## src/rtl/frame_patch_pkg.sv

```systemverilog
// Shared types and constants for the frame patch/replay path.
// Sits between bit_flip and the ICAP write-back path.
package frame_patch_pkg;

    localparam int unsigned FRAME_WORDS_DEF = 202;
    localparam int unsigned ADDR_W_DEF      = 13;
    localparam int unsigned DATA_W_DEF      = 32;
    // Header offset shared with bit_flip address generation
    localparam int unsigned HDR_OFFSET      = 105;

    typedef enum logic [2:0] {
        IDLE,
        WAIT_FLIP,
        PATCH,
        STREAM,
        FIN
    } state_e;

endpackage

```

## src/rtl/frame_patch_writer_if.sv

```systemverilog
// BRAM port and replay stream bundle between the patch writer and its neighbours.
interface frame_patch_writer_if #(
    parameter int unsigned ADDR_W = frame_patch_pkg::ADDR_W_DEF,
    parameter int unsigned DATA_W = frame_patch_pkg::DATA_W_DEF
);
    logic              bram_en;
    logic              bram_we;
    logic [ADDR_W-1:0] bram_addr;
    logic [DATA_W-1:0] bram_wdata;
    logic [DATA_W-1:0] bram_rdata;
    logic              m_valid;
    logic              m_ready;
    logic [DATA_W-1:0] m_data;
    logic              m_last;

    modport master (
        output bram_en, bram_we, bram_addr, bram_wdata,
        input  bram_rdata,
        output m_valid, m_data, m_last,
        input  m_ready
    );

    modport slave (
        input  bram_en, bram_we, bram_addr, bram_wdata,
        output bram_rdata,
        input  m_valid, m_data, m_last,
        output m_ready
    );
endinterface

```

## src/rtl/patch_rd_fifo.sv

```systemverilog
// Two-entry read-return FIFO; an arriving word is visible at the head in the
// cycle it returns from the BRAM so an empty FIFO adds no latency.
module patch_rd_fifo #(
    parameter int unsigned W = 33
) (
    input  logic         clk,
    input  logic         rst_n,
    input  logic         push,
    input  logic [W-1:0] push_data,
    input  logic         pop,
    output logic         valid_c,
    output logic [W-1:0] head_c,
    output logic [1:0]   count
);

    logic [W-1:0] mem [2];
    logic         rd_idx;
    logic         wr_idx;
    logic         store;
    logic         take;

    assign valid_c = (count != 2'd0) || push;
    assign head_c  = (count != 2'd0) ? mem[rd_idx] : push_data;
    // A returning word popped straight through never occupies an entry
    assign store   = push && !((count == 2'd0) && pop);
    assign take    = pop && (count != 2'd0);

    always_ff @(posedge clk) begin
        if (store) begin
            mem[wr_idx] <= push_data;
        end
    end

    always_ff @(posedge clk or negedge rst_n) begin
        if (!rst_n) begin
            rd_idx <= 1'b0;
            wr_idx <= 1'b0;
            count  <= 2'd0;
        end else begin
            if (store) wr_idx <= ~wr_idx;
            if (take)  rd_idx <= ~rd_idx;
            count <= count + 2'(store) - 2'(take);
        end
    end

endmodule

```

## src/rtl/frame_patch_writer.sv

```systemverilog
// Writes the flipped word into the readback frame BRAM, then replays the whole
// patched frame on a valid/ready stream; one patch-and-replay per start pulse.
module frame_patch_writer
    import frame_patch_pkg::*;
#(
    parameter int unsigned FRAME_WORDS = FRAME_WORDS_DEF,
    parameter int unsigned ADDR_W      = ADDR_W_DEF,
    parameter int unsigned DATA_W      = DATA_W_DEF
) (
    input  logic                 clk,
    input  logic                 rst_n,
    input  logic                 start,
    input  logic                 flip_done,
    input  logic [DATA_W-1:0]    patch_word,
    input  logic [ADDR_W-1:0]    patch_addr,
    frame_patch_writer_if.master bus,
    output logic                 busy,
    output logic                 done,
    output logic                 addr_err
);

    localparam logic [ADDR_W:0]   FRAME_WORDS_X = (ADDR_W+1)'(FRAME_WORDS);
    localparam logic [ADDR_W-1:0] LAST_ADDR     = ADDR_W'(FRAME_WORDS - 1);

    state_e              state_q;
    state_e              state_d;
    logic [DATA_W-1:0]   word_q;
    logic [ADDR_W-1:0]   addr_q;
    logic [ADDR_W-1:0]   rd_ptr_q;
    logic                rd_all_q;
    logic                rvalid_q;
    logic                rlast_q;
    logic                addr_err_q;

    logic                bram_en_c;
    logic                bram_we_c;
    logic [ADDR_W-1:0]   bram_addr_c;
    logic [DATA_W-1:0]   bram_wdata_c;
    logic                patch_ok_c;
    logic                issue_c;
    logic                pop_c;
    logic                fifo_valid_c;
    logic [DATA_W:0]     fifo_head_c;
    logic [1:0]          fifo_count;

    assign patch_ok_c = {1'b0, addr_q} < FRAME_WORDS_X;
    // Reads are throttled so stored plus in-flight words never exceed the FIFO depth
    assign issue_c    = (state_q == STREAM) && !rd_all_q &&
                        ((3'(fifo_count) + 3'(rvalid_q)) < 3'd2);
    assign pop_c      = fifo_valid_c && bus.m_ready;

    patch_rd_fifo #(.W(DATA_W + 1)) u_rd_fifo (
        .clk       (clk),
        .rst_n     (rst_n),
        .push      (rvalid_q),
        .push_data ({rlast_q, bus.bram_rdata}),
        .pop       (pop_c),
        .valid_c   (fifo_valid_c),
        .head_c    (fifo_head_c),
        .count     (fifo_count)
    );

    always_ff @(posedge clk or negedge rst_n) begin
        if (!rst_n) begin
            state_q <= IDLE;
        end else begin
            state_q <= state_d;
        end
    end

    // Next state and BRAM port drive
    always_comb begin
        state_d      = state_q;
        bram_en_c    = 1'b0;
        bram_we_c    = 1'b0;
        bram_addr_c  = '0;
        bram_wdata_c = '0;
        case (state_q)
            IDLE: begin
                if (start) state_d = WAIT_FLIP;
            end
            WAIT_FLIP: begin
                if (flip_done) state_d = PATCH;
            end
            PATCH: begin
                if (patch_ok_c) begin
                    bram_en_c    = 1'b1;
                    bram_we_c    = 1'b1;
                    bram_addr_c  = addr_q;
                    bram_wdata_c = word_q;
                end
                state_d = STREAM;
            end
            STREAM: begin
                if (issue_c) begin
                    bram_en_c   = 1'b1;
                    bram_addr_c = rd_ptr_q;
                end
                if (pop_c && fifo_head_c[DATA_W]) state_d = FIN;
            end
            FIN: begin
                state_d = IDLE;
            end
            default: begin
                state_d = IDLE;
            end
        endcase
    end

    always_ff @(posedge clk or negedge rst_n) begin
        if (!rst_n) begin
            word_q     <= '0;
            addr_q     <= '0;
            rd_ptr_q   <= '0;
            rd_all_q   <= 1'b0;
            rvalid_q   <= 1'b0;
            rlast_q    <= 1'b0;
            addr_err_q <= 1'b0;
        end else begin
            rvalid_q <= issue_c;
            rlast_q  <= issue_c && (rd_ptr_q == LAST_ADDR);
            if (state_q == IDLE && start) begin
                addr_err_q <= 1'b0;
            end
            if (state_q == WAIT_FLIP && flip_done) begin
                word_q <= patch_word;
                addr_q <= patch_addr;
            end
            if (state_q == PATCH) begin
                rd_ptr_q <= '0;
                rd_all_q <= 1'b0;
                if (!patch_ok_c) addr_err_q <= 1'b1;
            end
            if (issue_c) begin
                if (rd_ptr_q == LAST_ADDR) begin
                    rd_all_q <= 1'b1;
                end else begin
                    rd_ptr_q <= rd_ptr_q + ADDR_W'(1);
                end
            end
        end
    end

    assign bus.bram_en    = bram_en_c;
    assign bus.bram_we    = bram_we_c;
    assign bus.bram_addr  = bram_addr_c;
    assign bus.bram_wdata = bram_wdata_c;
    assign bus.m_valid    = fifo_valid_c;
    assign bus.m_data     = fifo_head_c[DATA_W-1:0];
    assign bus.m_last     = fifo_head_c[DATA_W];

    assign busy     = (state_q == WAIT_FLIP) || (state_q == PATCH) || (state_q == STREAM);
    assign done     = (state_q == FIN);
    assign addr_err = addr_err_q;

endmodule
```

## src/flat_wrapper.sv

```systemverilog
// flat-port wrapper written by rule: the top's interface ports become plain ports
module frame_patch_writer_flat import frame_patch_pkg::*;
#(
    parameter int unsigned FRAME_WORDS = FRAME_WORDS_DEF,
    parameter int unsigned ADDR_W      = ADDR_W_DEF,
    parameter int unsigned DATA_W      = DATA_W_DEF
)
  (clk, rst_n, start, flip_done, patch_word, patch_addr, busy, done, addr_err, bus_bram_en, bus_bram_we, bus_bram_addr, bus_bram_wdata, bus_bram_rdata, bus_m_valid, bus_m_data, bus_m_last, bus_m_ready);
  frame_patch_writer_if #(.ADDR_W(ADDR_W), .DATA_W(DATA_W)) bus_i ();
  input  logic clk;
  input  logic rst_n;
  input  logic start;
  input  logic flip_done;
  input  logic [DATA_W-1:0] patch_word;
  input  logic [ADDR_W-1:0] patch_addr;
  output logic busy;
  output logic done;
  output logic addr_err;
  output wire logic [$bits(bus_i.bram_en)-1:0] bus_bram_en;
  output wire logic [$bits(bus_i.bram_we)-1:0] bus_bram_we;
  output wire logic [$bits(bus_i.bram_addr)-1:0] bus_bram_addr;
  output wire logic [$bits(bus_i.bram_wdata)-1:0] bus_bram_wdata;
  input wire logic [$bits(bus_i.bram_rdata)-1:0] bus_bram_rdata;
  output wire logic [$bits(bus_i.m_valid)-1:0] bus_m_valid;
  output wire logic [$bits(bus_i.m_data)-1:0] bus_m_data;
  output wire logic [$bits(bus_i.m_last)-1:0] bus_m_last;
  input wire logic [$bits(bus_i.m_ready)-1:0] bus_m_ready;
  assign bus_bram_en = bus_i.bram_en;
  assign bus_bram_we = bus_i.bram_we;
  assign bus_bram_addr = bus_i.bram_addr;
  assign bus_bram_wdata = bus_i.bram_wdata;
  assign bus_i.bram_rdata = bus_bram_rdata;
  assign bus_m_valid = bus_i.m_valid;
  assign bus_m_data = bus_i.m_data;
  assign bus_m_last = bus_i.m_last;
  assign bus_i.m_ready = bus_m_ready;
  frame_patch_writer #(.FRAME_WORDS(FRAME_WORDS), .ADDR_W(ADDR_W), .DATA_W(DATA_W)) u_core (.clk(clk), .rst_n(rst_n), .start(start), .flip_done(flip_done), .patch_word(patch_word), .patch_addr(patch_addr), .bus(bus_i), .busy(busy), .done(done), .addr_err(addr_err));
endmodule
```

## config.mk

```make
export PLATFORM = ihp-sg13g2
export DESIGN_NAME = frame_patch_writer_flat
export DESIGN_NICKNAME = d
export VERILOG_FILES = /design/src/rtl/frame_patch_pkg.sv /design/src/rtl/frame_patch_writer_if.sv /design/src/rtl/patch_rd_fifo.sv /design/src/rtl/frame_patch_writer.sv /design/src/flat_wrapper.sv
export SDC_FILE = /design/constraint.sdc
export NUM_CORES = 1
export LEC_CHECK = 0
export BUFFER_PORTS_ARGS = -buffer_cell sg13g2_buf_2
export CORE_ASPECT_RATIO = 0.8
export CORE_MARGIN = 22
export CORE_UTILIZATION = 59
export CTS_CLUSTER_SIZE = 7
export DETAILED_ROUTE_END_ITERATION = 7
export PLACE_DENSITY = 0.95
export SLEW_MARGIN = 20
export SYNTH_ARGS = -nofsm -noshare
export SYNTH_HDL_FRONTEND = slang
export SYNTH_SLANG_ARGS = --single-unit
```

## constraint.sdc

```tcl
create_clock -name clk -period 2.85 [get_ports clk]
set_input_delay 0.285 -clock clk [delete_from_list [all_inputs] [get_ports clk]]
set_output_delay 0.285 -clock clk [all_outputs]
set_load 0.01 [all_outputs]
```

==> summary.md, run 1 <==
| Metric | Value |
|---|---|
| CP required | 2.57 ns |
| Final wirelength | 25400 um |
| Lkg Pwr | 0.423 uW |
| Die Height | 171 um |
| MaxCap Viol Count | 0 |
| Storage cell area | 6610 um^2 |
| Post-Synthesis Cells | 593 |
| Proportion of layout cells with a drive suffix above 1 | 24.3% |
| Die area | 34800 um^2 |
| Number of nets in the layout | 974 |
| Period utilization | 75.5% |
| Core area | 19800 um^2 |
| Avg Cell Area, Syn | 20.2 um^2 |
| Initial Utilization | 60.4% |
| Residual DRC | 0 |
| Setup TNS | 0 ns |
| Initial antenna violation count | 0 |
| Metal4 wire len | 548 um |
| Fin. Hold Viols | 0 |
| Number of setup violations in the final report | 0 |
| Multi-input logic area | 4710 um^2 |
| Routed len/inst | 28.3 um |
| Total gr overflow | 0 |
| # clock sinks | 135 |
| # diodes | 0 |
| Cell Pwr Density | 525 nW/um^2 |
| Relative slew slack | 82.8% |
| Skew-Pair Late Insertion Delay | 0.36 ns |
| Crit path kind | register to primary output |
| Max Used Layer | Metal4 |
| Metal3 routed WL | 12000 um |
| Vias | 5141 |
| CTS buffer count | 49 |
| Root buf cell | buf_8 |
| Row count | 33 |
| Setup bufs post-CTS | 0 |
| Max-fanout violation count | 1 |
| Synth Cell Area | 12000 um^2 |
| Crit path DAT | 1.87 ns |
| Slew Viols, Final | 0 |
| Worst Max-Slew Pin Slew | 0.432 ns |
| H-Tree Depth | 5 |
| First-pass GRT wire length | 38200 um |
| Metal2 wire length | 12900 um |
| DR iter-0 viols | 244 |
| GPL Wtd Cong | 0.616 |
| PostCTS Resize Cnt | 0 |
| Fin crit period | 2.15 ns |
| Tapcells | 0 |
| Fillers | 697 |
| Fmax | 465 MHz |
| Post-detail-place hpwl | 18600 um |
| Post-CTS Hold Fix Bufs | 0 |
| Initial DRT Pass Iterations | 4 |
| Seq cells post-synth | 135 |
| R2r setup slk | 1.17 ns |
| Status | complete, but fails checks |
| Unrepaired setup endpoints after global routing | no |
| DR vias/cell | 5.73 |
| Clk buf depth | 3 |
| Critical path startpoint category | register |
| Total GRT Usage | 9.63% |
| Violated checks | fanout limit |
| Clk slew on worst S/H paths | 0.03 ns |
| Post-DRT Antenna Nets | 0 |
| Largest net degree at the start of global routing | 17 |
| Overall Power | 8090 uW |
| Unique cell type count in the Yosys netlist | 32 |
| Syn-to-layout area delta | 28.7% |
| Worst Path Max Fanout | 8 |
| Hold WC Path Type | input port to register |
| Endpoint type of the worst setup path | primary output |
| CTS tree | built |
| Die width | 203 um |
| Post-synthesis sequential area ratio | 55.3% |
| Peak supply drop | 8.55 mV |
| IO Count | 166 |
| Port-buffer cells | 165 |
| Hold slack | 0.113 ns |
| Synthesis Warnings | 1 |
| Via count of the first global-routing pass | 5427 |
| Clk_skew | 0.00629 ns |
worst paths after layout:
path | startpoint | endpoint | cells past startpoint
setup / recovery | u_core.state_q[2] | bus_bram_wdata[10] | 7
hold / removal | patch_word[2] | u_core.word_q[2] | 2
setup reg to reg | u_core.state_q[0] | u_core.word_q[13] | 6
hold reg to reg | u_core.u_rd_fifo.rd_idx | u_core.u_rd_fifo.rd_idx | 1
max in group asynchronous | rst_n | u_core.rlast_q | 4
min in group asynchronous | rst_n | u_core.word_q[1] | 1
cell usage after synthesis (all sizes together):
cell | number | area (um^2)
xor2 | 2 | 29.0
nand4 | 4 | 43.5
nand3 | 5 | 45.4
and2 | 37 | 336
and3 | 3 | 38.1
or2 | 4 | 36.3
nand2 | 42 | 308
buf | 43 | 523
xnor2 | 1 | 14.5
a21oi | 50 | 454
a22oi | 1 | 10.8
a21o | 10 | 127
o21ai | 39 | 354
or3 | 1 | 12.7
nor2b | 35 | 318
nand3b | 2 | 25.4
nand2b | 3 | 27.2
nor3 | 3 | 27.2
and4 | 1 | 14.5
nor2 | 23 | 174
tiehi | 1 | 7.26
nor4 | 6 | 65.3
dfrbpq | 135 | 6610
mux2 | 124 | 2250
inv | 18 | 111
layout make-up:
cell class	instances	share of cell area (%)
clock buffers	49	9.77
inverters	18	0.719
clock inverters	7	0.247
tie cells	66	3.11
flip-flops and latches	135	43.0
multi-input cells	396	30.6
repair buffers	226	12.6
metrics by stage:
step	cells	utilization, %	setup slack (ns)	cell area [um^2]
floorplan	658	-	1.66	12400
global placement	841	69.9	1.16	13900
detailed placement	841	69.9	1.09	13900
CTS	897	77.7	0.703	15400
global route	897	77.7	0.547	15400
finish	897	77.7	0.698	15400
logic make-up after synthesis:
family / after synthesis / synth area share (%)
xor gates and xnor gates: 3 / 0.364
buffers and inverters: 61 / 5.29
and+or+nand+nor: 169 / 12.3
AOI/OAI and AO/OA: 100 / 7.90
DFF: 135 / 55.3
other: 1 / 0.0607
muxes: 124 / 18.8
metal layers:
layer	global-route usage, %	vias to the layer above
Metal5	0	-
Metal4	0.235	0
Metal3	16.1	91
Metal2	23.0	2375
Metal1	-	2675
power breakdown:
part	switching, uW	internal [uW]
combinational	1000	1050
clock	694	1670
sequential	237	3430
total	1940	6150
critical path, cell delays in order (launching register included):
cell	delay [ns]
dfrbpq_1	0.22
nor2_2	0.16
nand2_2	0.13
nor3_1	0.37
buf_1	0.24
buf_1	0.17
and2_1	0.12
buf_2	0.09
state kept, by name, indices dropped and copies added (netlist names):
| signal | cells |
|---|---|
| u_core.u_rd_fifo.wr_idx | 1 |
| u_core.rd_all_q | 1 |
| u_core.addr_q | 13 |
| u_core.u_rd_fifo.rd_idx | 1 |
| u_core.addr_err | 1 |
| u_core.rd_ptr_q | 13 |
| u_core.rlast_q | 1 |
| u_core.word_q | 32 |
| u_core.u_rd_fifo.mem | 66 |
| u_core.state_q | 3 |
| u_core.u_rd_fifo.count | 2 |
| u_core.rvalid_q | 1 |
placed cells by master, fill, tap and decap left out, types with 21 or more instances in the layout:
cell	netlist	routed
nor2_1	21	21
dfrbpq_1	135	135
o21ai_1	39	39
and2_1	37	37
a21oi_1	50	50
mux2_1	124	124
buf_1	17	61
nor2b_1	35	35
nand2_1	41	41
buf_2	15	165
tiehi	1	66
inv_1	17	24
buf_8	8	33
No activity file was read; power rests on OpenSTA's default activity.
==> run 2: changes to the inputs <==
Settings changed: CORE_UTILIZATION 59 to 55, PLACE_DENSITY 0.95 to 0.92.
Clock period 2.85 ns to 2.2 ns, I/O delays scaled along.
==> summary.md, run 2 (synthesized netlist as in run 1, its figures left out) <==
| Metric | Value |
|---|---|
| Endpoint type of the worst setup path | primary output (unchanged) |
| Setup bufs post-CTS | 0 (unchanged) |
| Via count of the first global-routing pass | 5522 (was 5427) |
| Unrepaired setup endpoints after global routing | no (unchanged) |
| CTS buffer count | 49 (unchanged) |
| # clock sinks | 135 (unchanged) |
| R2R Path End | u_core.u_rd_fifo.mem[0][16] (was u_core.word_q[13]) |
| CTS tree | built (unchanged) |
| Worst Path Max Fanout | 8 (unchanged) |
| Hold Path End | u_core.word_q[31] (was u_core.word_q[2]) |
| Multi-input logic area | 4720 um^2 (was 4710 um^2) |
| Fillers | 857 (was 697) |
| Clk_skew | 0.00573 ns (was 0.00629 ns) |
| Skew-Pair Late Insertion Delay | 0.36 ns (about the same) |
| GPL Wtd Cong | 0.616 (about the same) |
| Initial antenna violation count | 0 (unchanged) |
| Row count | 34 (was 33) |
| Port-buffer cells | 165 (unchanged) |
| Vias | 5167 (was 5141) |
| Max-fanout violation count | 1 (unchanged) |
| WP buf/inv | 3 (unchanged) |
| H-Tree Depth | 5 (unchanged) |
| Critical path's most frequent cell | buf_1 (unchanged) |
| Clk slew on worst S/H paths | 0.02 ns (was 0.03 ns) |
| Hold slack | 0.0495 ns (was 0.113 ns) |
| Total gr overflow | 0 (unchanged) |
| Die width | 209 um (was 203 um) |
| Family with the most delay on the worst path | simple AND/OR/NAND/NOR gates (unchanged) |
| Status | complete, but fails checks (unchanged) |
| Period utilization | 89.6% |
| Post-DRT Antenna Nets | 0 (unchanged) |
| Peak supply drop | 17.9 mV (was 8.55 mV) |
| Max reg flops | 66 (unchanged) |
| Slowest stage delay, CP | 0.23 ns (was 0.37 ns) |
| Lkg Pwr | 0.494 uW (was 0.423 uW) |
| Core area | 21200 um^2 (was 19800 um^2) |
| Worst r2r path cells | 5 (was 6) |
| R2r setup slk | 0.69 ns (was 1.17 ns) |
| Reg-to-reg startpoint | u_core.u_rd_fifo.count[0] (was u_core.state_q[0]) |
| IO Count | 166 (unchanged) |
| Largest net degree at the start of global routing | 17 (unchanged) |
| CP Cell Sequence | nor2_2, nand2_2, nor3_2, buf_1, buf_1, a21o_1, buf_2 (was nor2_2, nand2_2, nor3_1, buf_1, buf_1, and2_1, buf_2) |
| Violated checks | fanout limit (unchanged) |
| Slew Viols, Final | 0 (unchanged) |
| Root buf cell | buf_8 (unchanged) |
| Critical path startpoint category | register (unchanged) |
| Storage cell area | 6610 um^2 (unchanged) |
| Residual DRC | 0 (unchanged) |
| Die area | 36700 um^2 (was 34800 um^2) |
| Crit path DAT | 1.75 ns (was 1.87 ns) |
| Cell Pwr Density | 678 nW/um^2 (was 525 nW/um^2) |
| Slowest-stage cell, CP | dfrbpq_1 (was nor3_1) |
| Final wirelength | 24800 um (was 25400 um) |
| Initial Utilization | 56.5% (was 60.4%) |
| Relative slew slack | 80.8% (was 82.8%) |
| Crit path kind | register to primary output (unchanged) |
| Worst Max-Slew Pin Slew | 0.482 ns (was 0.432 ns) |
| Biggest regs | u_core.u_rd_fifo.mem x66, u_core.word_q x32 (unchanged) |
| Fmax | 507 MHz |
| Die Height | 176 um (was 171 um) |
| Post-CTS Hold Fix Bufs | 0 (unchanged) |
| Tapcells | 0 (unchanged) |
| Post-detail-place hpwl | 18800 um (was 18600 um) |
| Fin. Hold Viols | 0 (unchanged) |
| Most frequent cells in the layout | buf_2, dfrbpq_1, mux2_1 (unchanged) |
| Number of nets in the layout | 979 (was 974) |
| # diodes | 0 (unchanged) |
| Hold depth | 2 (unchanged) |
| Proportion of layout cells with a drive suffix above 1 | 24.8% (was 24.3%) |
| MaxCap Viol Count | 0 (unchanged) |
| Syn-to-layout area delta | 29.2% (was 28.7%) |
| First-pass GRT wire length | 38400 um (was 38200 um) |
| CP required | 1.98 ns (was 2.57 ns) |
| Initial DRT Pass Iterations | 4 (unchanged) |
| Setup TNS | 0 ns (unchanged) |
| Number of setup violations in the final report | 0 (unchanged) |
| Most common cell after layout, fill and taps aside | buf_2 (unchanged) |
| DR vias/cell | 5.73 (about the same) |
| DR iter-0 viols | 201 (was 244) |
| PostCTS Resize Cnt | 0 (unchanged) |
| Clk buf depth | 3 (unchanged) |
| Largest register by flop count | u_core.u_rd_fifo.mem (unchanged) |
| Routed len/inst | 27.5 um (was 28.3 um) |
| Fin crit period | 1.97 ns |
| Total GRT Usage | 9.10% (was 9.63%) |
| Hold path startpoint | patch_word[31] (was patch_word[2]) |
| Hold WC Path Type | input port to register (unchanged) |
## run 2: cell count changes in the layout (fill, tap and decap cells not counted), sizes merged
cell | before | now
buf | 275 | 280
## run 2: per-stage QoR
stage | total power (uW) | worst slack (ns) | std cells | utilization, % | instance area [um^2]
after floorplan | 6640 | 1.07 | 658 | - | 12400
after global placement | 7310 | 0.624 | 846 | 65.7 | 13900
after detailed placement | 7420 | 0.510 | 846 | 65.7 | 13900
after CTS | 10500 | 0.104 | 902 | 73.0 | 15400
after global routing | 10900 | 0.0520 | 902 | 73.0 | 15500
final | 10500 | 0.228 | 902 | 73.0 | 15500
## run 2: worst register-to-register path, stage by stage (launching register included)
cell and delay (ns):
dfrbpq_1 0.24, nor2_2 0.12, a21oi_1 0.15, nor2b_1 0.36, buf_1 0.30, mux2_1 0.23
## run 2: power by group
part           internal [uW]  switching (uW)  total [uW]
logic                   1370            1300        2680
clock network           2160             875        3040
registers               4440             318        4760
total                   7980            2500       10500
## run 2: worst max path at each step
| stage | from | endpoint | cells past startpoint |
|---|---|---|---|
| 2_1_floorplan | u_core.state_q[2] | bus_bram_addr[1] | 8 |
| 3_3_place_gp | u_core.state_q[2] | bus_bram_addr[0] | 7 |
| 3_5_place_dp | u_core.state_q[2] | bus_bram_addr[1] | 7 |
| 4_1_cts | u_core.state_q[2] | bus_bram_addr[1] | 7 |
| 5_1_grt | u_core.state_q[2] | bus_bram_addr[1] | 7 |
| 6_report | u_core.state_q[2] | bus_bram_addr[1] | 7 |
## run 2: area by class of cell
| class | instances | area share, % |
|---|---|---|
| clock buffer | 49 | 9.73 |
| inverter | 18 | 0.716 |
| timing repair buffer | 231 | 12.9 |
| tie | 66 | 3.10 |
| clock inverter | 7 | 0.247 |
| sequential | 135 | 42.8 |
| multi-input combinational | 396 | 30.5 |
## run 2: metal layers
layer	routed length [um]	GRT usage, %	up-vias
Metal5	0	0	-
Metal4	406	0.0606	0
Metal3	12200	16.0	116
Metal2	12200	20.9	2373
Metal1	-	-	2678
==> run 3: changes to the inputs <==
Settings changed: CORE_MARGIN 22 to 24, CORE_UTILIZATION 55 to 54, MAX_ROUTING_LAYER set to Metal4, PLACE_DENSITY 0.92 to 0.9, SYNTH_HIERARCHICAL set to 1.
==> summary.md, run 3 <==
| Metric | Value |
|---|---|
| Skew-Pair Late Insertion Delay | 0.37 ns (was 0.36 ns) |
| Hold WC Path Type | input port to register (unchanged) |
| H-Tree Depth | 5 (unchanged) |
| Die width | 214 um (was 209 um) |
| Most frequent cells in the layout | buf_2, dfrbpq_1, mux2_1 (unchanged) |
| Die area | 38600 um^2 (was 36700 um^2) |
| Fillers | 878 (was 857) |
| Placed cell areas | 13900 um^2 (about the same) |
| Design Area, Final | 15400 um^2 (was 15500 um^2) |
| Top cells by area, synth | dfrbpq_1, mux2_1, o21ai_1 (was dfrbpq_1, mux2_1, a21oi_1) |
| Worst Path Max Fanout | 8 (unchanged) |
| Clk slew on worst S/H paths | 0.03 ns (was 0.02 ns) |
| First-pass GRT wire length | 39400 um (was 38400 um) |
| Synth Cell Area | 11900 um^2 (was 12000 um^2) |
| Grt Metal3 use | 14.4% (was 16.0%) |
| MaxCap Viol Count | 0 (unchanged) |
| Post-detail-place hpwl | 19400 um (was 18800 um) |
| Vias | 5101 (was 5167) |
| Endpoint type of the worst setup path | primary output (unchanged) |
| Max reg flops | 66 (unchanged) |
| Unique cell type count in the Yosys netlist | 32 (unchanged) |
| Slew Viols, Final | 0 (unchanged) |
| Peak supply drop | 5.98 mV (was 17.9 mV) |
| Via count of the first global-routing pass | 5625 (was 5522) |
| CTS tree | built (unchanged) |
| Largest register by flop count | u_core/u_rd_fifo/mem (was u_core.u_rd_fifo.mem) |
| Top Usage Layer GRT | Metal2 (unchanged) |
| Root buf cell | buf_8 (unchanged) |
| Unrepaired setup endpoints after global routing | no (unchanged) |
| CP required | 1.98 ns (about the same) |
| CTS buffer count | 49 (unchanged) |
| Residual DRC | 0 (unchanged) |
| Tapcells | 0 (unchanged) |
| # diodes | 0 (unchanged) |
| Seq cells post-synth | 135 (unchanged) |
| Post-CTS Hold Fix Bufs | 0 (unchanged) |
| Relative slew slack | 78.5% (was 80.8%) |
| Synth Flop Type | dfrbpq_1 (unchanged) |
| IO Count | 166 (unchanged) |
| Total GRT Usage | 12.2% (was 9.10%) |
| Period utilization | 90.8% (was 89.6%) |
| Critical path startpoint category | register (unchanged) |
| Clk_skew | 0.00578 ns (was 0.00573 ns) |
| Proportion of layout cells with a drive suffix above 1 | 25.5% (was 24.8%) |
| Largest net degree at the start of global routing | 17 (unchanged) |
| DR vias/cell | 5.67 (was 5.73) |
| # clock sinks | 135 (unchanged) |
| Cells after DPL | 843 (was 846) |
| Non-filler cells, final | 899 (was 902) |
| Row count | 34 (unchanged) |
| Post-Synthesis Cells | 586 (was 593) |
| Status | complete, but fails checks (unchanged) |
| Storage cell area | 6610 um^2 (unchanged) |
| Die Height | 181 um (was 176 um) |
| Initial antenna violation count | 0 (unchanged) |
| DR iter-0 viols | 269 (was 201) |
| Number of nets in the layout | 976 (was 979) |
| Core area | 21300 um^2 (was 21200 um^2) |
| Biggest regs | u_core/u_rd_fifo/mem x66, u_core/word_q x32 (was u_core.u_rd_fifo.mem x66, u_core.word_q x32) |
| GPL Wtd Cong | 0.731 (was 0.616) |
| Max-fanout violation count | 1 (unchanged) |
| Violated checks | fanout limit (unchanged) |
| Clk buf depth | 3 (unchanged) |
| Syn-to-layout area delta | 30.0% (was 29.2%) |
| Commonest cells post-synth | dfrbpq_1, mux2_1, o21ai_1, and2_1 (was dfrbpq_1, mux2_1, a21oi_1, nand2_1, o21ai_1) |
| Routed len/inst | 28.3 um (was 27.5 um) |
| Initial Utilization | 55.8% (was 56.5%) |
| Area leader, netlist | dfrbpq_1 (unchanged) |
| Total gr overflow | 0 (unchanged) |
| Post-synthesis sequential area ratio | 55.7% (was 55.3%) |
| Port-buffer cells | 165 (unchanged) |
| Most common cell after layout, fill and taps aside | buf_2 (unchanged) |
| Metal2 GRT Util | 21.8% (was 20.9%) |
| Synthesis Warnings | 5 (was 1) |
| Number of setup violations in the final report | 0 (unchanged) |
| Crit path DAT | 1.78 ns (was 1.75 ns) |
| Multi-input logic area | 4740 um^2 (was 4720 um^2) |
| Yosys top cell area share | 55.7% (was 55.3%) |
| Post-layout util | 72.5% (was 73.0%) |
| Fin crit period | 2.00 ns (was 1.97 ns) |
| Post-DRT Antenna Nets | 0 (unchanged) |
| Fmax | 501 MHz (was 507 MHz) |
| Fin. Hold Viols | 0 (unchanged) |
| Crit path kind | register to primary output (unchanged) |
| Most frequent cell after synthesis | dfrbpq_1 (unchanged) |
| Grt Metal4 use | 0% (was 0.0606%) |
| Lkg Pwr | 0.498 uW (was 0.494 uW) |
| Initial DRT Pass Iterations | 4 (unchanged) |
| Avg Cell Area, Syn | 20.3 um^2 (was 20.2 um^2) |
| Final wirelength | 25500 um (was 24800 um) |
| Cell Pwr Density | 695 nW/um^2 (was 678 nW/um^2) |
| Setup TNS | 0 ns (unchanged) |
| Worst Max-Slew Pin Slew | 0.539 ns (was 0.482 ns) |
[run 3: report_power, final]
group / internal [uW] / total (uW) / switching, uW
Sequential: 4540 / 4910 / 362
Clock: 2160 / 3060 / 898
Combinational: 1450 / 2760 / 1310
Total: 8160 / 10700 / 2570
[run 3: layer usage]
| metal | vias to the layer above | routed length, um |
|---|---|---|
| Metal5 | - | 0 |
| Metal4 | 0 | 529 |
| Metal3 | 99 | 11300 |
| Metal2 | 2309 | 13600 |
| Metal1 | 2693 | - |
[run 3: worst paths after layout]
check / from / endpoint / slack, ns / cells after the start
worst max-delay path: u_core/u_rd_fifo/count[0] / bus_m_data[22] / 0.20 / 8
worst min-delay path: patch_word[11] / u_core/word_q[11] / 0.04 / 2
worst max register to register: u_core/state_q[1] / u_core/word_q[0] / 0.64 / 5
worst min register to register: u_core/u_rd_fifo/wr_idx / u_core/u_rd_fifo/wr_idx / 0.30 / 1
max in group asynchronous: rst_n / u_core/word_q[19] / 1.38 / 4
min in group asynchronous: rst_n / u_core/rd_ptr_q[7] / 0.10 / 1
[run 3: cells by family after synthesis]
group / share of synthesized area (%)
buffers and inverters: 4.37
other: 0.0611
AOI/OAI and AO/OA: 7.59
and+or+nand+nor: 13.1
xor gates and xnor gates: 0.489
DFF: 55.7
muxes: 18.6
[run 3: cell type report]
cell class	count	share of cell area [%]
Sequential cell	135	42.8
Multi-Input combinational cell	399	30.7
Timing Repair Buffer	228	12.8
Clock buffer	49	9.74
Tie cell	66	3.10
Inverter	15	0.564
Clock inverter	7	0.247
[run 3: worst max-delay path, cell delays in order (launching register included)]
cell and delay, ns:
dfrbpq_1 0.22, nor2_2 0.18, buf_1 0.19, buf_1 0.18, buf_1 0.17, buf_1 0.19, nand2_1 0.11, o21ai_1 0.06
buf_2 0.11
[run 3: what timing repair did]
action	4_1_cts	5_1_grt
resized for setup	0	1
endpoints found under the setup margin	0	2
setup buffers	0	0
[run 3: through the flow]
| step | total power [uW] | hold slack, ns | setup WS [ns] |
|---|---|---|---|
| final | 10700 | 0.0442 | 0.203 |
| after global routing | 11200 | 0.0184 | 0.0228 |
| after CTS | 10800 | 0.0221 | 0.169 |
| after detailed placement | 7690 | 0.283 | 0.587 |
| after global placement | 7580 | 0.283 | 0.719 |
| after floorplan | 6830 | 0.264 | 0.686 |
